**src/rtl/alu_pkg.sv**
```systemverilog
// Shared ALU/arbiter definitions: op codes, flag bit positions, FSM states, request payload.
package alu_pkg;

    localparam int unsigned DATA_W = 32;
    localparam int unsigned OP_W   = 3;
    localparam int unsigned FLAG_W = 4;
    localparam int unsigned REQ_N  = 2;

    localparam logic [OP_W-1:0] ALU_ADD = 3'b000;
    localparam logic [OP_W-1:0] ALU_SUB = 3'b001;
    localparam logic [OP_W-1:0] ALU_AND = 3'b010;
    localparam logic [OP_W-1:0] ALU_OR  = 3'b011;
    localparam logic [OP_W-1:0] ALU_SLT = 3'b101;

    localparam int unsigned FLAG_OV = 0;
    localparam int unsigned FLAG_CO = 1;
    localparam int unsigned FLAG_Z  = 2;
    localparam int unsigned FLAG_N  = 3;

    typedef enum logic [1:0] {
        IDLE = 2'd0,
        EXEC = 2'd1,
        RESP = 2'd2
    } arb_state_t;

    typedef struct packed {
        logic [DATA_W-1:0] a;
        logic [DATA_W-1:0] b;
        logic [OP_W-1:0]   op;
    } alu_req_t;

endpackage

```
**src/rtl/alu_arbiter_if.sv**
```systemverilog
// Two-requester ALU request/response bus; master = requesters, slave = arbiter.
interface alu_arbiter_if;
    import alu_pkg::*;

    logic [REQ_N-1:0]  req_valid;
    logic [REQ_N-1:0]  req_ready;
    logic [DATA_W-1:0] req0_a;
    logic [DATA_W-1:0] req0_b;
    logic [DATA_W-1:0] req1_a;
    logic [DATA_W-1:0] req1_b;
    logic [OP_W-1:0]   req0_op;
    logic [OP_W-1:0]   req1_op;
    logic [REQ_N-1:0]  rsp_valid;
    logic [REQ_N-1:0]  rsp_ready;
    logic [DATA_W-1:0] rsp_res;
    logic [FLAG_W-1:0] rsp_flags;

    modport master (
        output req_valid, req0_a, req0_b, req1_a, req1_b, req0_op, req1_op, rsp_ready,
        input  req_ready, rsp_valid, rsp_res, rsp_flags
    );

    modport slave (
        input  req_valid, req0_a, req0_b, req1_a, req1_b, req0_op, req1_op, rsp_ready,
        output req_ready, rsp_valid, rsp_res, rsp_flags
    );

endinterface

```
**src/rtl/alu_slt.sv**
```systemverilog
// Combinational 32-bit ALU (add/sub/and/or/slt) with {neg, zero, cout, ov} flags.
module alu_slt
    import alu_pkg::*;
(
    input  logic [DATA_W-1:0] a,
    input  logic [DATA_W-1:0] b,
    input  logic [OP_W-1:0]   op,
    output logic [DATA_W-1:0] res_c,
    output logic [FLAG_W-1:0] flags_c
);

    logic              is_slt;
    logic              is_sub;
    logic              is_logic;
    logic [DATA_W-1:0] b_eff;
    logic [DATA_W:0]   sum;
    logic [DATA_W-1:0] logic_res;
    logic [DATA_W-1:0] pre;

    // One adder serves add, sub and slt; op[2] only matters for the slt code.
    always_comb begin
        is_slt    = (op == ALU_SLT);
        is_sub    = is_slt || (op[1:0] == ALU_SUB[1:0]);
        is_logic  = !is_slt && ((op[1:0] == ALU_AND[1:0]) || (op[1:0] == ALU_OR[1:0]));
        b_eff     = is_sub ? ~b : b;
        sum       = {1'b0, a} + {1'b0, b_eff} + (DATA_W+1)'(is_sub);
        logic_res = (op[1:0] == ALU_OR[1:0]) ? (a | b) : (a & b);
        pre       = is_logic ? logic_res : sum[DATA_W-1:0];

        flags_c          = '0;
        flags_c[FLAG_N]  = pre[DATA_W-1];
        flags_c[FLAG_Z]  = (pre == '0);
        flags_c[FLAG_CO] = !is_logic && sum[DATA_W];
        flags_c[FLAG_OV] = !is_logic && (a[DATA_W-1] == b_eff[DATA_W-1])
                                     && (sum[DATA_W-1] != a[DATA_W-1]);

        res_c = is_slt ? DATA_W'(flags_c[FLAG_N] ^ flags_c[FLAG_OV]) : pre;
    end

endmodule

```
**src/rtl/alu_arbiter.sv**
```systemverilog
// Two-requester arbiter in front of one shared ALU (IDLE -> EXEC -> RESP).
// Define ALU_ARBITER_RR_EN for round-robin arbitration; fixed priority (req0 wins) otherwise.
module alu_arbiter
    import alu_pkg::*;
(
    input  logic         clk,
    input  logic         rst_n,
    alu_arbiter_if.slave bus
);

    arb_state_t        state_q;
    arb_state_t        state_d;
    alu_req_t          req_q;
    alu_req_t          req_sel_c;
    logic              id_q;
    logic              gnt_id_c;
    logic              req_hs_c;
    logic              rsp_hs_c;
    logic [REQ_N-1:0]  req_ready_c;
    logic [REQ_N-1:0]  rsp_valid_q;
    logic [DATA_W-1:0] rsp_res_q;
    logic [FLAG_W-1:0] rsp_flags_q;
    logic [DATA_W-1:0] alu_res_c;
    logic [FLAG_W-1:0] alu_flags_c;

`ifdef ALU_ARBITER_RR_EN
    logic ptr_q;

    // ptr_q names the requester favoured on a simultaneous request.
    always_comb gnt_id_c = (&bus.req_valid) ? ptr_q : !bus.req_valid[0];

    always_ff @(posedge clk or negedge rst_n) begin
        if (!rst_n)        ptr_q <= 1'b0;
        else if (req_hs_c) ptr_q <= !gnt_id_c;
    end
`else
    always_comb gnt_id_c = !bus.req_valid[0];
`endif

    always_comb req_sel_c = gnt_id_c ? {bus.req1_a, bus.req1_b, bus.req1_op}
                                     : {bus.req0_a, bus.req0_b, bus.req0_op};

    // Next state and combinational grant.
    always_comb begin
        state_d     = state_q;
        req_ready_c = '0;
        req_hs_c    = 1'b0;
        rsp_hs_c    = 1'b0;
        case (state_q)
            IDLE: begin
                if (|bus.req_valid) begin
                    req_ready_c = gnt_id_c ? 2'b10 : 2'b01;
                    req_hs_c    = 1'b1;
                    state_d     = EXEC;
                end
            end
            EXEC: state_d = RESP;
            RESP: begin
                if (bus.rsp_ready[id_q]) begin
                    rsp_hs_c = 1'b1;
                    state_d  = IDLE;
                end
            end
            default: state_d = IDLE;
        endcase
    end

    always_ff @(posedge clk or negedge rst_n) begin
        if (!rst_n) state_q <= IDLE;
        else        state_q <= state_d;
    end

    // Operand latch and registered response.
    always_ff @(posedge clk or negedge rst_n) begin
        if (!rst_n) begin
            req_q       <= '0;
            id_q        <= 1'b0;
            rsp_valid_q <= '0;
            rsp_res_q   <= '0;
            rsp_flags_q <= '0;
        end else begin
            if (req_hs_c) begin
                req_q <= req_sel_c;
                id_q  <= gnt_id_c;
            end
            if (state_q == EXEC) begin
                rsp_valid_q <= id_q ? 2'b10 : 2'b01;
                rsp_res_q   <= alu_res_c;
                rsp_flags_q <= alu_flags_c;
            end else if (rsp_hs_c) begin
                rsp_valid_q <= '0;
            end
        end
    end

    alu_slt u_alu (
        .a       (req_q.a),
        .b       (req_q.b),
        .op      (req_q.op),
        .res_c   (alu_res_c),
        .flags_c (alu_flags_c)
    );

    assign bus.req_ready = req_ready_c;
    assign bus.rsp_valid = rsp_valid_q;
    assign bus.rsp_res   = rsp_res_q;
    assign bus.rsp_flags = rsp_flags_q;

endmodule

```
**src/flat_wrapper.sv**
```systemverilog
// flat-port wrapper written by rule: the top's interface ports become plain ports
module alu_arbiter_flat import alu_pkg::*;
  (clk, rst_n, bus_req_valid, bus_req0_a, bus_req0_b, bus_req1_a, bus_req1_b, bus_req0_op, bus_req1_op, bus_rsp_ready, bus_req_ready, bus_rsp_valid, bus_rsp_res, bus_rsp_flags);
  alu_arbiter_if bus_i ();
  input  logic clk;
  input  logic rst_n;
  input wire logic [$bits(bus_i.req_valid)-1:0] bus_req_valid;
  input wire logic [$bits(bus_i.req0_a)-1:0] bus_req0_a;
  input wire logic [$bits(bus_i.req0_b)-1:0] bus_req0_b;
  input wire logic [$bits(bus_i.req1_a)-1:0] bus_req1_a;
  input wire logic [$bits(bus_i.req1_b)-1:0] bus_req1_b;
  input wire logic [$bits(bus_i.req0_op)-1:0] bus_req0_op;
  input wire logic [$bits(bus_i.req1_op)-1:0] bus_req1_op;
  input wire logic [$bits(bus_i.rsp_ready)-1:0] bus_rsp_ready;
  output wire logic [$bits(bus_i.req_ready)-1:0] bus_req_ready;
  output wire logic [$bits(bus_i.rsp_valid)-1:0] bus_rsp_valid;
  output wire logic [$bits(bus_i.rsp_res)-1:0] bus_rsp_res;
  output wire logic [$bits(bus_i.rsp_flags)-1:0] bus_rsp_flags;
  assign bus_i.req_valid = bus_req_valid;
  assign bus_i.req0_a = bus_req0_a;
  assign bus_i.req0_b = bus_req0_b;
  assign bus_i.req1_a = bus_req1_a;
  assign bus_i.req1_b = bus_req1_b;
  assign bus_i.req0_op = bus_req0_op;
  assign bus_i.req1_op = bus_req1_op;
  assign bus_i.rsp_ready = bus_rsp_ready;
  assign bus_req_ready = bus_i.req_ready;
  assign bus_rsp_valid = bus_i.rsp_valid;
  assign bus_rsp_res = bus_i.rsp_res;
  assign bus_rsp_flags = bus_i.rsp_flags;
  alu_arbiter u_core (.clk(clk), .rst_n(rst_n), .bus(bus_i));
endmodule
```
**config.mk**
```make
export PLATFORM = asap7
export DESIGN_NAME = alu_arbiter_flat
export DESIGN_NICKNAME = d
export VERILOG_FILES = /design/src/rtl/alu_pkg.sv /design/src/rtl/alu_arbiter_if.sv /design/src/rtl/alu_slt.sv /design/src/rtl/alu_arbiter.sv /design/src/flat_wrapper.sv
export SDC_FILE = /design/constraint.sdc
export NUM_CORES = 1
export LEC_CHECK = 0
export BUFFER_PORTS_ARGS = -buffer_cell BUFx2_ASAP7_75t_R
export CORE_AREA = 3 3 30.6 23.9
export CORNER = TC
export CTS_CLUSTER_DIAMETER = 40
export DETAILED_ROUTE_END_ITERATION = 6
export DIE_AREA = 0 0 33.6 26.9
export GPL_TIMING_DRIVEN = 0
export MAX_ROUTING_LAYER = M5
export PLACE_DENSITY = 0.55
export RECOVER_POWER = 50
export SLEW_MARGIN = 20
export SYNTH_ARGS = -nofsm -noshare
export SYNTH_HDL_FRONTEND = slang
export SYNTH_SLANG_ARGS = --single-unit
```
**constraint.sdc**
```tcl
# times in ps, capacitances in fF
create_clock -name clk -period 970 [get_ports clk]
set_input_delay 48.5 -clock clk [delete_from_list [all_inputs] [get_ports clk]]
set_output_delay 48.5 -clock clk [all_outputs]
set_load 2 [all_outputs]
```
Word level (Yosys, flattened, before mapping)
Index checks and enable logic that the tools add are counted.

Register bits after elaboration: 108. Word-level logic and storage cells: 59. Output and inout port bits: 40. Input bits: 140.

Eq/ne operators: 10. Bitwise operators: 4. Mux-type cells: 20. $lt $le $gt $ge: 1. Reductions and logical operators: 14. Add/sub/neg operators: 2.

Operator list (count): $mux W32 (4); $mux W67 (1); $add A32 B32 Y33 (1); $add A33 B1 Y33 (1); $and A32 B32 Y32 (1); $logic_not A32 Y1 (1); $not A32 Y32 (1); $or A32 B32 Y32 (1); $mux W2 (8); $eq A2 B2 Y1 const B (3); $mux W1 (6); $pmux W2 S3 (1); $eq A2 B1 Y1 const B (2); $logic_and A1 B1 Y1 (4); $ne A2 B1 Y1 const B (2); $eq A3 B3 Y1 const B (1); $logic_not A1 Y1 (3); $logic_not A2 Y1 (1); $logic_or A1 B1 Y1 (2); $lt A1 B2 Y1 const B (1); $reduce_and A2 Y1 (1); $reduce_bool A2 Y1 (1); $reduce_or A2 Y1 (1); $eq A1 B1 Y1 (1); 2 further kinds (2).

Longest topological paths before layout
Gate-level depths: netlist of run 1.

Depth in word-level cells: 9. Gate-level depth with buffers: 19. Mapped depth without buffers: 15.

Hierarchy
A second synthesis of run 1 with hierarchy kept.

Cell total of the unflattened synthesis: 1725. Area, all modules: 196.407 um^2.

By module, submodules not included: alu_slt (area an instance 114.468 um^2, times used 1, seq. area each 0.000 um^2, cells each 1103); alu_arbiter (area an instance 81.940 um^2, times used 1, seq. area each 40.941 um^2, cells each 622).

Worst setup path after synthesis of run 1
No wires, ideal clock.

Path kind: register -> register. Start: register u_core.req_q[1] in the netlist's numbering. End: register u_core.rsp_flags_q[2], in the netlist u_core.bus.rsp_flags[2]. Data required time: 948.2 ps. Setup time: 21.8 ps. Arrival time: 590.4 ps. Period minus slack after synthesis: 612.2 ps. Stages on the path, launching flop included: 20. Path buffers: 4. Path slack: 357.8 ps. Cells stage by stage: DFFASRHQNx1 -> INVx4 -> BUFx12f -> OA21x2 -> OR2x2 -> FAx1 -> BUFx2 -> OA31x2 -> AND3x1 -> OA31x2 -> BUFx6f -> AO221x1 -> BUFx3 -> NAND2x1 -> OA211x2 -> AO221x1 -> AOI211x1 -> AND5x1 -> AND5x1 -> AO32x1.

Word-level cells in the longest chain between the ends: 7. Elaborated cells between the ends (all ways): 14.

Ends and longest elaborated chain: start, declared (line alu_arbiter.sv:13) `alu_req_t req_q;`; start signal, assigned (line alu_arbiter.sv:83) `req_q <= req_sel_c;`; $eq A3 B3 Y1 / $eq A2 B1 Y1 (equally long branches) (line alu_slt.sv:22, alu_slt.sv:23); $logic_or A1 B1 Y1 (line alu_slt.sv:23) `is_sub = is_slt || (op[1:0] == ALU_SUB[1:0]);`; $mux W32 (line alu_slt.sv:25) `b_eff = is_sub ? ~b : b;`; $add A32 B32 Y33 (line alu_slt.sv:26) `sum = {1'b0, a} + {1'b0, b_eff} + (DATA_W+1)'(is_sub);`; $add A33 B1 Y33 (line alu_slt.sv:26); $mux W32 (*) (line alu_slt.sv:28) `pre = is_logic ? logic_res : sum[DATA_W-1:0];`; $logic_not A32 Y1 (*) (line alu_slt.sv:32) `flags_c[FLAG_Z] = (pre == '0);`; end signal, assigned (line alu_arbiter.sv:89) `rsp_flags_q <= alu_flags_c;`; end, declared (line alu_arbiter.sv:22) `logic [FLAG_W-1:0] rsp_flags_q;`.

Mark *: on every way between the ends. The rest lies on a longest branch, timed or not. A chain may end at the register's enable or synchronous reset.

Final worst setup path of run 1
Same ends and word-level chain as after synthesis.

==> summary.md, run 1 <==
| Metric | Value |
|---|---|
| TritonCTS buffer count | `9` |
| Post-synthesis adder-cell area fraction | `0.00436` |
| Die width | `33.6 um` |
| Clock skew | `between 6 and 7 ps` |
| Max Buffers Root-to-Sink | `2` |
| Placed insts | `about 2200` |
| Critical Path Source Type | `flop` |
| Slew headroom | `0.267` |
| Share of cells above drive strength 1 | `0.395` |
| Most frequent cells in the layout | `BUFx2, INVx1, OA211x2` |
| Final worst path period need | `roughly 690 ps` |
| Ys async rst share | `1.00` |
| TritonCTS clock tree | `done` |
| DR iter-0 viols | `roughly 470` |
| Vias in the first global route | `between 15000 and 20000` |
| Worst-Margin Slew | `roughly 230 ps` |
| Post-route ant nets | `0` |
| GR Overflow Total | `0` |
| Die span in y | `26.9 um` |
| Gr usage total | `0.117` |
| Final setup vio count | `0` |
| CORE AREA | `565 um2` |
| Synth unique cells | `49` |
| Clk root buf | `BUFx8` |
| # rows | `between 70 and 80` |
| Clock slew at reported path FFs | `26 ps` |
| Simple-Gate Fraction of Synth Area | `0.273` |
| RSZ-0062 raised after global routing | `no` |
| Main flop type after synthesis | `DFFASRHQNx1` |
| Largest fanout on the critical path | `10` |
| Largest family of logic cells by synthesized area | `compound AO/OA/AOI/OAI gates` |
| Syn_area_per_cell | `0.115 um2` |
| Synthesized area | `197 um2` |
| Compound-Gate Fraction of Synth Area | `0.362` |
| Fin. Hold Viols | `0` |
| Setup_tns | `0 ps` |
| DP HPWL | `5830 um` |
| Resized cells post-CTS | `0` |
| ANT cells | `0` |
| Multi-input logic area | `134 um2` |
| Final nets | `~2200` |
| Max-cap violations | `0` |
| Area Growth Syn to Fin | `13.3%` |
| Final wirelength | `7040 um` |
| Critical Setup Path Class | `reg -> reg` |
| Initial Util | `0.349` |
| # DRC | `0` |
| Yosys reg bits | `approximately 110` |
| Via count | `18400` |
| Worst-Skew Late Latency | `between 60 and 70 ps` |
| Reg area | `40.9 um2` |
| Crit path arrival time | `734 ps` |
| Xor-xnor portion of the synthesized cell area | `0.0399` |
| DIE AREA | `~900 um2` |
| Post-DR vias/cell | `8.36` |
| Clk sinks | `108` |
| Wire length per cell | `about 3.2 um` |
| F_max | `about 1.5 GHz` |
| Most common cell after layout, fill and taps aside | `BUFx2` |
| Yosys warnings | `1` |
| Post-Synthesis Cells | `1709` |
| Worst Hold Class | `in -> reg` |
| # port buffers | `~180` |
| # H-tree levels | `3` |
| Post-synthesis sequential area ratio | `0.207` |
| Outcome | `complete, no violations` |
| Setup crit end kind | `flop` |
| Worst EP required | `slightly above 1000 ps` |
| First-pass DRT Iterations | `4` |
| Fillcell total | `around 3000` |
| GPL Wtd Cong | `0.694` |
| Final non-filler cell total | `approximately 2200` |
| Ports | `180` |
| Slew Viols, Final | `0` |
| First-pass GRT wire length | `9900 um` |
| Largest net degree at the start of global routing | `40` |
| Post-route clock period utilization | `0.708` |
path summary, 6_finish.rpt:
path | slack (ps) | cells after the start | endpoint | from
max in group asynchronous | 779 | 3 | u_core.req_q[54] | rst_n
min in group asynchronous | 20 | 2 | u_core.bus.rsp_res[4] | rst_n
setup reg to reg | 283 | 19 | u_core.bus.rsp_flags[2] | u_core.req_q[1]
setup / recovery | 283 | 19 | u_core.bus.rsp_flags[2] | u_core.req_q[1]
hold / removal | 15 | 3 | u_core.state_q[1] | bus_rsp_ready[1]
hold reg to reg | 57 | 1 | u_core.bus.rsp_res[17] | u_core.bus.rsp_res[17]
area by class of cell:
cell class	instances	share of cell area
tap	191	0.0249
clock inverter	7	0.00535
tie	108	0.0211
multi-input combinational	1235	0.600
inverter	200	0.0396
buffer	165	0.0600
timing repair buffer	182	0.0593
sequential	108	0.183
clock buffer	9	0.00704
metrics by stage:
step | util | hold slack [ps] | instance area, um2 | worst slack [ps]
3_3_place_gp | 0.390 | 57.3 | 221 | 290
3_5_place_dp | 0.392 | 57.3 | 222 | 289
2_1_floorplan | - | 27.3 | 202 | 358
6_report | 0.396 | 15.5 | 224 | 283
4_1_cts | 0.397 | 12.2 | 224 | 286
5_1_grt | 0.396 | 12.8 | 224 | 266
kinds of logic after synthesis:
logic type | after synthesis
flops | 108
fa+ha+maj | 6
simple gates | 583
compound gates | 597
buf+inv | 365
other cells | 1
xor+xnor | 49
worst max-delay path: stages, from the launching register on:
cell and delay, ps:
DFFASRHQNx1 97, INVx4 24, BUFx12f 27, OA21x2 26, OR2x2 26, FAx1 21, BUFx2 39, OA31x2 36
AND3x1 31, OA31x2 36, BUFx6f 24, AO221x1 32, BUFx3 28, NAND2x1 9, OA211x2 35, AO221x1 38
AOI211x1 17, AND5x1 46, AND5x1 44, AO32x1 25
Yosys cell counts, drive strengths merged (41+ instances only):
cell type,n,area [um2]
NOR2,41,3.59
OR4,47,4.80
NAND2,135,11.8
DFFASRHQN,108,40.9
BUF,165,13.4
OA21,83,8.47
INV,200,8.85
OR3,95,8.31
OA211,143,16.7
AND3,87,7.63
AO21,108,9.46
AND2,64,5.72
AOI21,91,10.6
routing by layer:
layer	vias to the layer above	routed length (um)	global-route usage
M7	-	0	-
M6	0	0	-
M5	0	193	0.0176
M4	151	1110	0.0534
M3	1505	2810	0.147
M2	10100	2920	0.224
M1	6646	-	-
what timing repair did:
item / in CTS / in global routing
setup buffers: 0 / 0
hold buffers: 1 / 0
hold endpoints to repair: 19 / 0
sequential cells by signal, summed over array words and instances, names as in the netlist:
name,count
u_core.bus.rsp_valid,2
u_core.bus.rsp_flags,4
u_core.req_q,67
u_core.id_q,1
u_core.bus.rsp_res,32
u_core.state_q,2
Power of run 1 is not shown: default switching activity piles up to over one toggle a cycle in this logic, so the estimate is an artifact.
==> run 2: changes to the inputs <==
- ABC_AREA: unset -> 1
- CORE_AREA: 3 3 30.6 23.9 -> 3 3 27.8 21.8
- DIE_AREA: 0 0 33.6 26.9 -> 0 0 30.8 24.8
- PLACE_DENSITY: 0.55 -> 0.56
- clock period: 970 -> 700 ps (I/O delays scaled with it)
==> run 2 against run 1 <==
Net effect:
- wire length shrank 32%
- cell area shrank 18%
- die area shrank 15%
- global-route usage shrank 2.1 points
- setup slack lost 150 ps
- via count shrank 32%
- sequential cell count is the same
- non-clock buffer count shrank 79
- critical path type unchanged
- largest cell class unchanged
==> summary.md, run 2 <==
| Metric | Value |
|---|---|
| Outcome | `complete, no violations` |
| Critical Setup Path Class | `reg -> reg` |
| Slowest-stage cell, CP | `DFFASRHQNx1` |
| Largest Register | `u_core.req_q` |
| Fillcell total | `2415 (-20%)` |
| Xor-xnor portion of the synthesized cell area | `0.0316 (-0.00833)` |
| Setup_tns | `0 ps (unchanged)` |
| CORE AREA | `454 um2 (-20%)` |
| Wire length on M3 | `1890 um (-33%)` |
| Crit-path max cell delay | `69 ps (-28 ps)` |
| Main flop type after synthesis | `DFFASRHQNx1` |
| Worst-Skew Late Latency | `61 ps (-4 ps)` |
| Final wirelength | `4760 um (-32%)` |
| Critical Path Source Type | `flop` |
| Multi-input logic area | `102 um2 (-24%)` |
| Setup crit end kind | `flop` |
| TritonCTS buffer count | `9 (unchanged)` |
| Wire length on M4 | `554 um (-50%)` |
| Clock skew | `6.10 ps (+0.00380 ps)` |
| Share of cells above drive strength 1 | `0.284 (-0.111)` |
| Ranking of synthesized cells by area | `DFFASRHQNx1, AOI21x1, NOR2x1, AO21x1, OAI21x1` |
| Crit path arrival time | `610 ps (-123 ps)` |
| Post-route ant nets | `0 (unchanged)` |
| Vias in the first global route | `11300 (-28%)` |
| Worst R2R Start | `u_core.req_q[0]` |
| Clock slew at reported path FFs | `24 ps (-2 ps)` |
| Reg area | `40.9 um2 (unchanged)` |
| F_max | `1.76 GHz (+21%)` |
| Max reg flops | `67 (unchanged)` |
| # H-tree levels | `3 (unchanged)` |
| Synth unique cells | `37 (-24%)` |
| RSZ-0062 raised after global routing | `no` |
| Final worst setup slack | `133 ps (-150 ps)` |
| Max-cap violations | `0 (unchanged)` |
| Largest fanout on the critical path | `10 (unchanged)` |
| DIE AREA | `764 um2 (-15%)` |
| Ports | `180 (unchanged)` |
| Post-route clock period utilization | `0.810 (+0.102)` |
| Worst EP required | `743 ps (-274 ps)` |
| Post-synthesis sequential area ratio | `0.258 (+0.0502)` |
| Post-DR vias/cell | `6.97 (-17%)` |
| Die width | `30.8 um (-8.3%)` |
| Initial Util | `0.350 (+0.000711)` |
| Yosys top cell area share | `0.258 (+0.0502)` |
| Reg2reg setup slack | `133 ps (-150 ps)` |
| Compound-Gate Fraction of Synth Area | `0.326 (-0.0361)` |
| DR iter-0 viols | `287 (-39%)` |
| Cell family with most CP delay | `buffers and inverters` |
| Hold endpoint | `u_core.req_q[41]` |
| Final worst path period need | `567 ps (-120 ps)` |
| Yosys reg bits | `108 (unchanged)` |
| M2 wire length | `2160 um (-26%)` |
| Largest family of logic cells by synthesized area | `compound AO/OA/AOI/OAI gates` |
| Area Growth Syn to Fin | `15.6%` |
| Final setup vio count | `0 (unchanged)` |
| Post-Synthesis Cells | `1366 (-20%)` |
| WP buf/inv | `7 (+2)` |
| Slew headroom | `0.298 (+0.0308)` |
| Most common cell in the netlist | `NOR2x1` |
| Fin. Hold Viols | `0 (unchanged)` |
| Simple-Gate Fraction of Synth Area | `0.276 (+0.00222)` |
| First-pass DRT Iterations | `4 (unchanged)` |
| Die span in y | `24.8 um (-7.8%)` |
| Gr usage total | `0.0958 (-0.0209)` |
| # port buffers | `179 (unchanged)` |
| Most frequent cells in the layout | `BUFx2, NOR2x1, AO21x1` |
| CP Cell Sequence | `BUFx12f > INVx6 > NAND2x2 > BUFx12f > BUFx12f > OAI21x1 > INVx1 > FAx1 > INVx1 > NOR3x1 > AOI21x1 > OAI21x1 > AOI21x1 > INVx1 > NAND2x1 > NAND2x1 > AND2x2 > OAI21x1 > OAI21x1 > NOR2x1 > NAND2x1 > OAI21x1` |
| ANT cells | `0 (unchanged)` |
| Clk sinks | `108 (unchanged)` |
| Most common cell after layout, fill and taps aside | `BUFx2` |
| Wire length per cell | `2.63 um (-18%)` |
| Leading area contributor after synthesis | `DFFASRHQNx1` |
| RR Endpoint | `u_core.bus.rsp_flags[2]` |
| Clk root buf | `BUFx8` |
| Crit path top cell by count | `OAI21x1` |
| Synthesized area | `159 um2 (-19%)` |
| Largest net degree at the start of global routing | `48 (+20%)` |
| Yosys warnings | `1 (unchanged)` |
| Worst-Margin Slew | `225 ps (-9.87 ps)` |
| # DRC | `0 (unchanged)` |
| Register-to-Register Path Depth | `22 (+3)` |
| Worst Hold Class | `in -> reg` |
| Pre-CTS WS | `137 ps (-152 ps)` |
| Syn_area_per_cell | `0.116 um2 (+0.73%)` |
| TritonCTS clock tree | `done` |
| First-pass GRT wire length | `6950 um (-30%)` |
| Synth cell count leaders | `NOR2x1, AO21x1, INVx1` |
| Hold Crit Start | `bus_req1_a[6]` |
| Via count | `12600 (-32%)` |
| # rows | `68 (-11%)` |
| GR Overflow Total | `0 (unchanged)` |
| Max Buffers Root-to-Sink | `2 (unchanged)` |
| Ys async rst share | `1.00 (unchanged)` |
| Post-synthesis adder-cell area fraction | `0.0104 (+0.00601)` |
| GPL Wtd Cong | `0.641 (-7.6%)` |
| Slew Viols, Final | `0 (unchanged)` |
| DP HPWL | `4100 um (-30%)` |
| Final nets | `1809 (-16%)` |
| Hold depth | `3 (unchanged)` |
[run 2: cell count changes in the layout (fill, tap and decap cells not counted), moves of 69 or more]
cell     previous run  this run
BUFx2             324       254
OR3x1              95         2
OA211x2           143        19
OA21x2             83         6
AO21x1            107       176
NOR2x1             41       184
AND3x1             86         4
[run 2: metal layers]
metal	part of all wire	track usage	vias to the layer above
M7	0	-	-
M6	0	-	0
M5	0.031	0.0141	0
M4	0.12	0.0373	94
M3	0.40	0.123	668
M2	0.45	0.187	6927
M1	-	-	4913
[run 2: worst min-delay path: stages]
cell and delay [ps]:
BUFx2 15, AO21x1 18, AO21x1 20
[run 2: stage by stage]
step	hold WS, ps	cell area [um2]	std cells	utilization
6_report	10.1	184	1808	0.404
5_1_grt	6.82	184	1808	0.404
4_1_cts	7.49	184	1808	0.406
3_5_place_dp	50.6	181	1790	0.400
3_3_place_gp	57.2	181	1788	0.398
2_1_floorplan	13.8	164	1473	-
[run 2: area by class of cell]
| type | count | share of cell area |
|---|---|---|
| Sequential cell | 108 | 0.223 |
| Clock inverter | 6 | 0.00619 |
| Tap cell | 136 | 0.0216 |
| Multi-Input combinational cell | 993 | 0.556 |
| Tie cell | 108 | 0.0257 |
| Inverter | 180 | 0.0441 |
| Clock buffer | 9 | 0.00857 |
| Timing Repair Buffer | 184 | 0.0732 |
| Buffer | 84 | 0.0414 |
[run 2: what timing repair did]
action	CTS	global route
hold buffers	3	0
endpoints found under the hold margin	21	0
setup endpoints to repair	0	0
resized for setup	0	0
setup buffers	0	0
[run 2: cells by family (layout without fill, tap and decap cells)]
group / count (synthesis) / count (layout)
AO/OA/AOI/OAI: 483 / 483
adder cells (fa/ha/maj): 12 / 12
buffers and inverters: 264 / 463
other: 1 / 108
AND/OR/NAND/NOR: 467 / 467
flip-flops: 108 / 108
XOR/XNOR: 31 / 31
[run 2: how the worst max path moves through the flow]
stage	start	to	cells past startpoint
after floorplan	u_core.req_q[0]	u_core.bus.rsp_flags[2]	22
after global placement	u_core.req_q[0]	u_core.bus.rsp_flags[2]	22
after detailed placement	u_core.req_q[0]	u_core.bus.rsp_flags[2]	22
after CTS	u_core.req_q[0]	u_core.bus.rsp_flags[2]	22
after global routing	u_core.req_q[0]	u_core.bus.rsp_flags[2]	22
final	u_core.req_q[0]	u_core.bus.rsp_flags[2]	22
Power of run 2 is left out for the same reason.
==> run 3: changes to the inputs <==
- clock period: 700 -> 577 ps (I/O delays scaled with it)
==> run 3 against run 2 <==
Net effect:
- first-iteration DRC count is 3.8% lower
- critical path depth is 2 lower
- clock-buffer cell count stayed put
- worst hold slack worse by 5.8 ps
- setup slack worse by 110 ps
- core utilization is 0.12 points higher
- sequential share of layout area is 0.064 points lower
- critical endpoint unchanged
==> summary.md, run 3 (synthesis gave the netlist of run 2 again) <==
| Metric | Value |
|---|---|
| Final wirelength | `4750 um (-0.11%)` |
| TritonCTS clock tree | `done` |
| Most frequent cells in the layout | `BUFx2, NOR2x1, AO21x1` |
| Post-route clock period utilization | `0.958 (+0.148)` |
| Crit path top cell by count | `OAI21x1` |
| Hold slack | `4.25 ps (-5.85 ps)` |
| # DRC | `0 (unchanged)` |
| DIE AREA | `764 um2 (unchanged)` |
| Die span in y | `24.8 um (unchanged)` |
| Vias in the first global route | `11300 (unchanged)` |
| Final nets | `1815 (+0.33%)` |
| Clock skew | `5.69 ps (-0.404 ps)` |
| F_max | `1.81 GHz (+2.6%)` |
| Clk sinks | `108 (unchanged)` |
| Critical Setup Path Class | `reg -> reg` |
| Reg area | `40.9 um2 (unchanged)` |
| Largest Register | `u_core.req_q` |
| Slowest-stage cell, CP | `DFFASRHQNx1` |
| Final setup vio count | `0 (unchanged)` |
| Post-layout util | `0.406 (+0.00116)` |
| # port buffers | `179 (unchanged)` |
| First-pass DRT Iterations | `4 (unchanged)` |
| Max-cap violations | `0 (unchanged)` |
| Area Growth Syn to Fin | `15.9%` |
| Largest fanout on the critical path | `10 (unchanged)` |
| Multi-input logic area | `102 um2 (unchanged)` |
| WP buf/inv | `7 (unchanged)` |
| Ports | `180 (unchanged)` |
| DR iter-0 viols | `276 (-3.8%)` |
| Clock slew at reported path FFs | `24 ps (about the same)` |
| Wire length per cell | `2.62 um (-0.44%)` |
| Final worst path period need | `553 ps (-14.2 ps)` |
| Final worst setup slack | `24.0 ps (-109 ps)` |
| Clk root buf | `BUFx8` |
| # rows | `68 (unchanged)` |
| Die width | `30.8 um (unchanged)` |
| CORE AREA | `454 um2 (unchanged)` |
| Worst EP required | `633 ps (-110 ps)` |
| CP Cell Sequence | `BUFx12f > INVx6 > NAND2x2 > BUFx12f > BUFx12f > OAI21x1 > INVx1 > FAx1 > INVx1 > NOR3x1 > AOI21x1 > BUFx3 > OAI21x1 > AOI21x1 > OAI21x1 > XOR2x2 > AOI21x1 > NOR2x1 > NAND3x1 > OAI21x1` |
| Critical Path Source Type | `flop` |
| Post-DR vias/cell | `6.93 (-0.50%)` |
| GPL Wtd Cong | `0.641 (unchanged)` |
| Crit-path max cell delay | `71 ps (+2 ps)` |
| Cell family with most CP delay | `buffers and inverters` |
| Fin. Hold Viols | `0 (unchanged)` |
| Outcome | `complete, no violations` |
| # H-tree levels | `3 (unchanged)` |
| Worst Hold Class | `in -> reg` |
| Gr usage total | `0.0958 (unchanged)` |
| Largest net degree at the start of global routing | `48 (unchanged)` |
| GR Overflow Total | `0 (unchanged)` |
| ANT cells | `0 (unchanged)` |
| Slew Viols, Final | `0 (unchanged)` |
| Setup crit end kind | `flop` |
| Worst-Skew Late Latency | `61 ps (about the same)` |
| TritonCTS buffer count | `9 (unchanged)` |
| Worst-Margin Slew | `223 ps (-1.49 ps)` |
| Post-route ant nets | `0 (unchanged)` |
| Max reg flops | `67 (unchanged)` |
| Most common cell after layout, fill and taps aside | `BUFx2` |
| Pre-CTS WS | `14.2 ps (-123 ps)` |
| Initial Util | `0.350 (unchanged)` |
| Placed insts | `1790 (unchanged)` |
| Fillcell total | `2415 (unchanged)` |
| Via count | `12600 (-0.17%)` |
| Slew headroom | `0.303 (+0.00465)` |
| Final non-filler cell total | `1814 (+0.33%)` |
| Max Buffers Root-to-Sink | `2 (unchanged)` |
| First-pass GRT wire length | `6950 um (unchanged)` |
| Share of cells above drive strength 1 | `0.287 (+0.00256)` |
| DP HPWL | `4100 um (unchanged)` |
| Crit path arrival time | `609 ps (about the same)` |
[run 3: path summary, 6_finish.rpt]
check,startpoint,endpoint,slack (ps),cells after the start
worst max register to register,u_core.req_q[0],u_core.bus.rsp_flags[2],24,20
worst min register to register,u_core.bus.rsp_flags[3],u_core.bus.rsp_flags[3],57,1
worst min-delay path,bus_req1_a[6],u_core.req_q[41],4,3
min in group asynchronous,rst_n,u_core.req_q[43],21,3
worst max-delay path,u_core.req_q[0],u_core.bus.rsp_flags[2],24,20
max in group asynchronous,rst_n,u_core.req_q[57],478,3
[run 3: tightest hold or removal path, stage by stage]
cell and delay (ps):
BUFx2 15, AO21x1 18, AO21x1 20
[run 3: routing by layer]
layer  vias to the layer above  global-route usage  wire length (um)
M1                        4925                   -                 -
M2                        6898               0.187              2150
M3                         667               0.123              1900
M4                          90              0.0373               562
M5                           0              0.0141               146
M6                           0                   -                 0
M7                           -                   -                 0
[run 3: what timing repair did]
action                                 CTS  global route
resized for setup                        0             0
hold buffers                             3             0
endpoints found under the hold margin   21             0
setup endpoints to repair                0             1
setup buffers                            0             6
[run 3: area by class of cell]
class | count | area share
tap | 136 | 0.0215
sequential | 108 | 0.222
inverter | 180 | 0.0439
multi-input combinational | 993 | 0.555
clock inverter | 6 | 0.00617
timing repair buffer | 190 | 0.0758
buffer | 84 | 0.0412
tie | 108 | 0.0256
clock buffer | 9 | 0.00855
[run 3: metrics by stage]
step | TNS [ps] | instance area [um2]
2_1_floorplan | 0 | 164
3_5_place_dp | 0 | 181
6_report | 0 | 184
5_1_grt | -1.54 | 184
3_3_place_gp | 0 | 181
4_1_cts | 0 | 184
Power of run 3 is left out for the same reason.
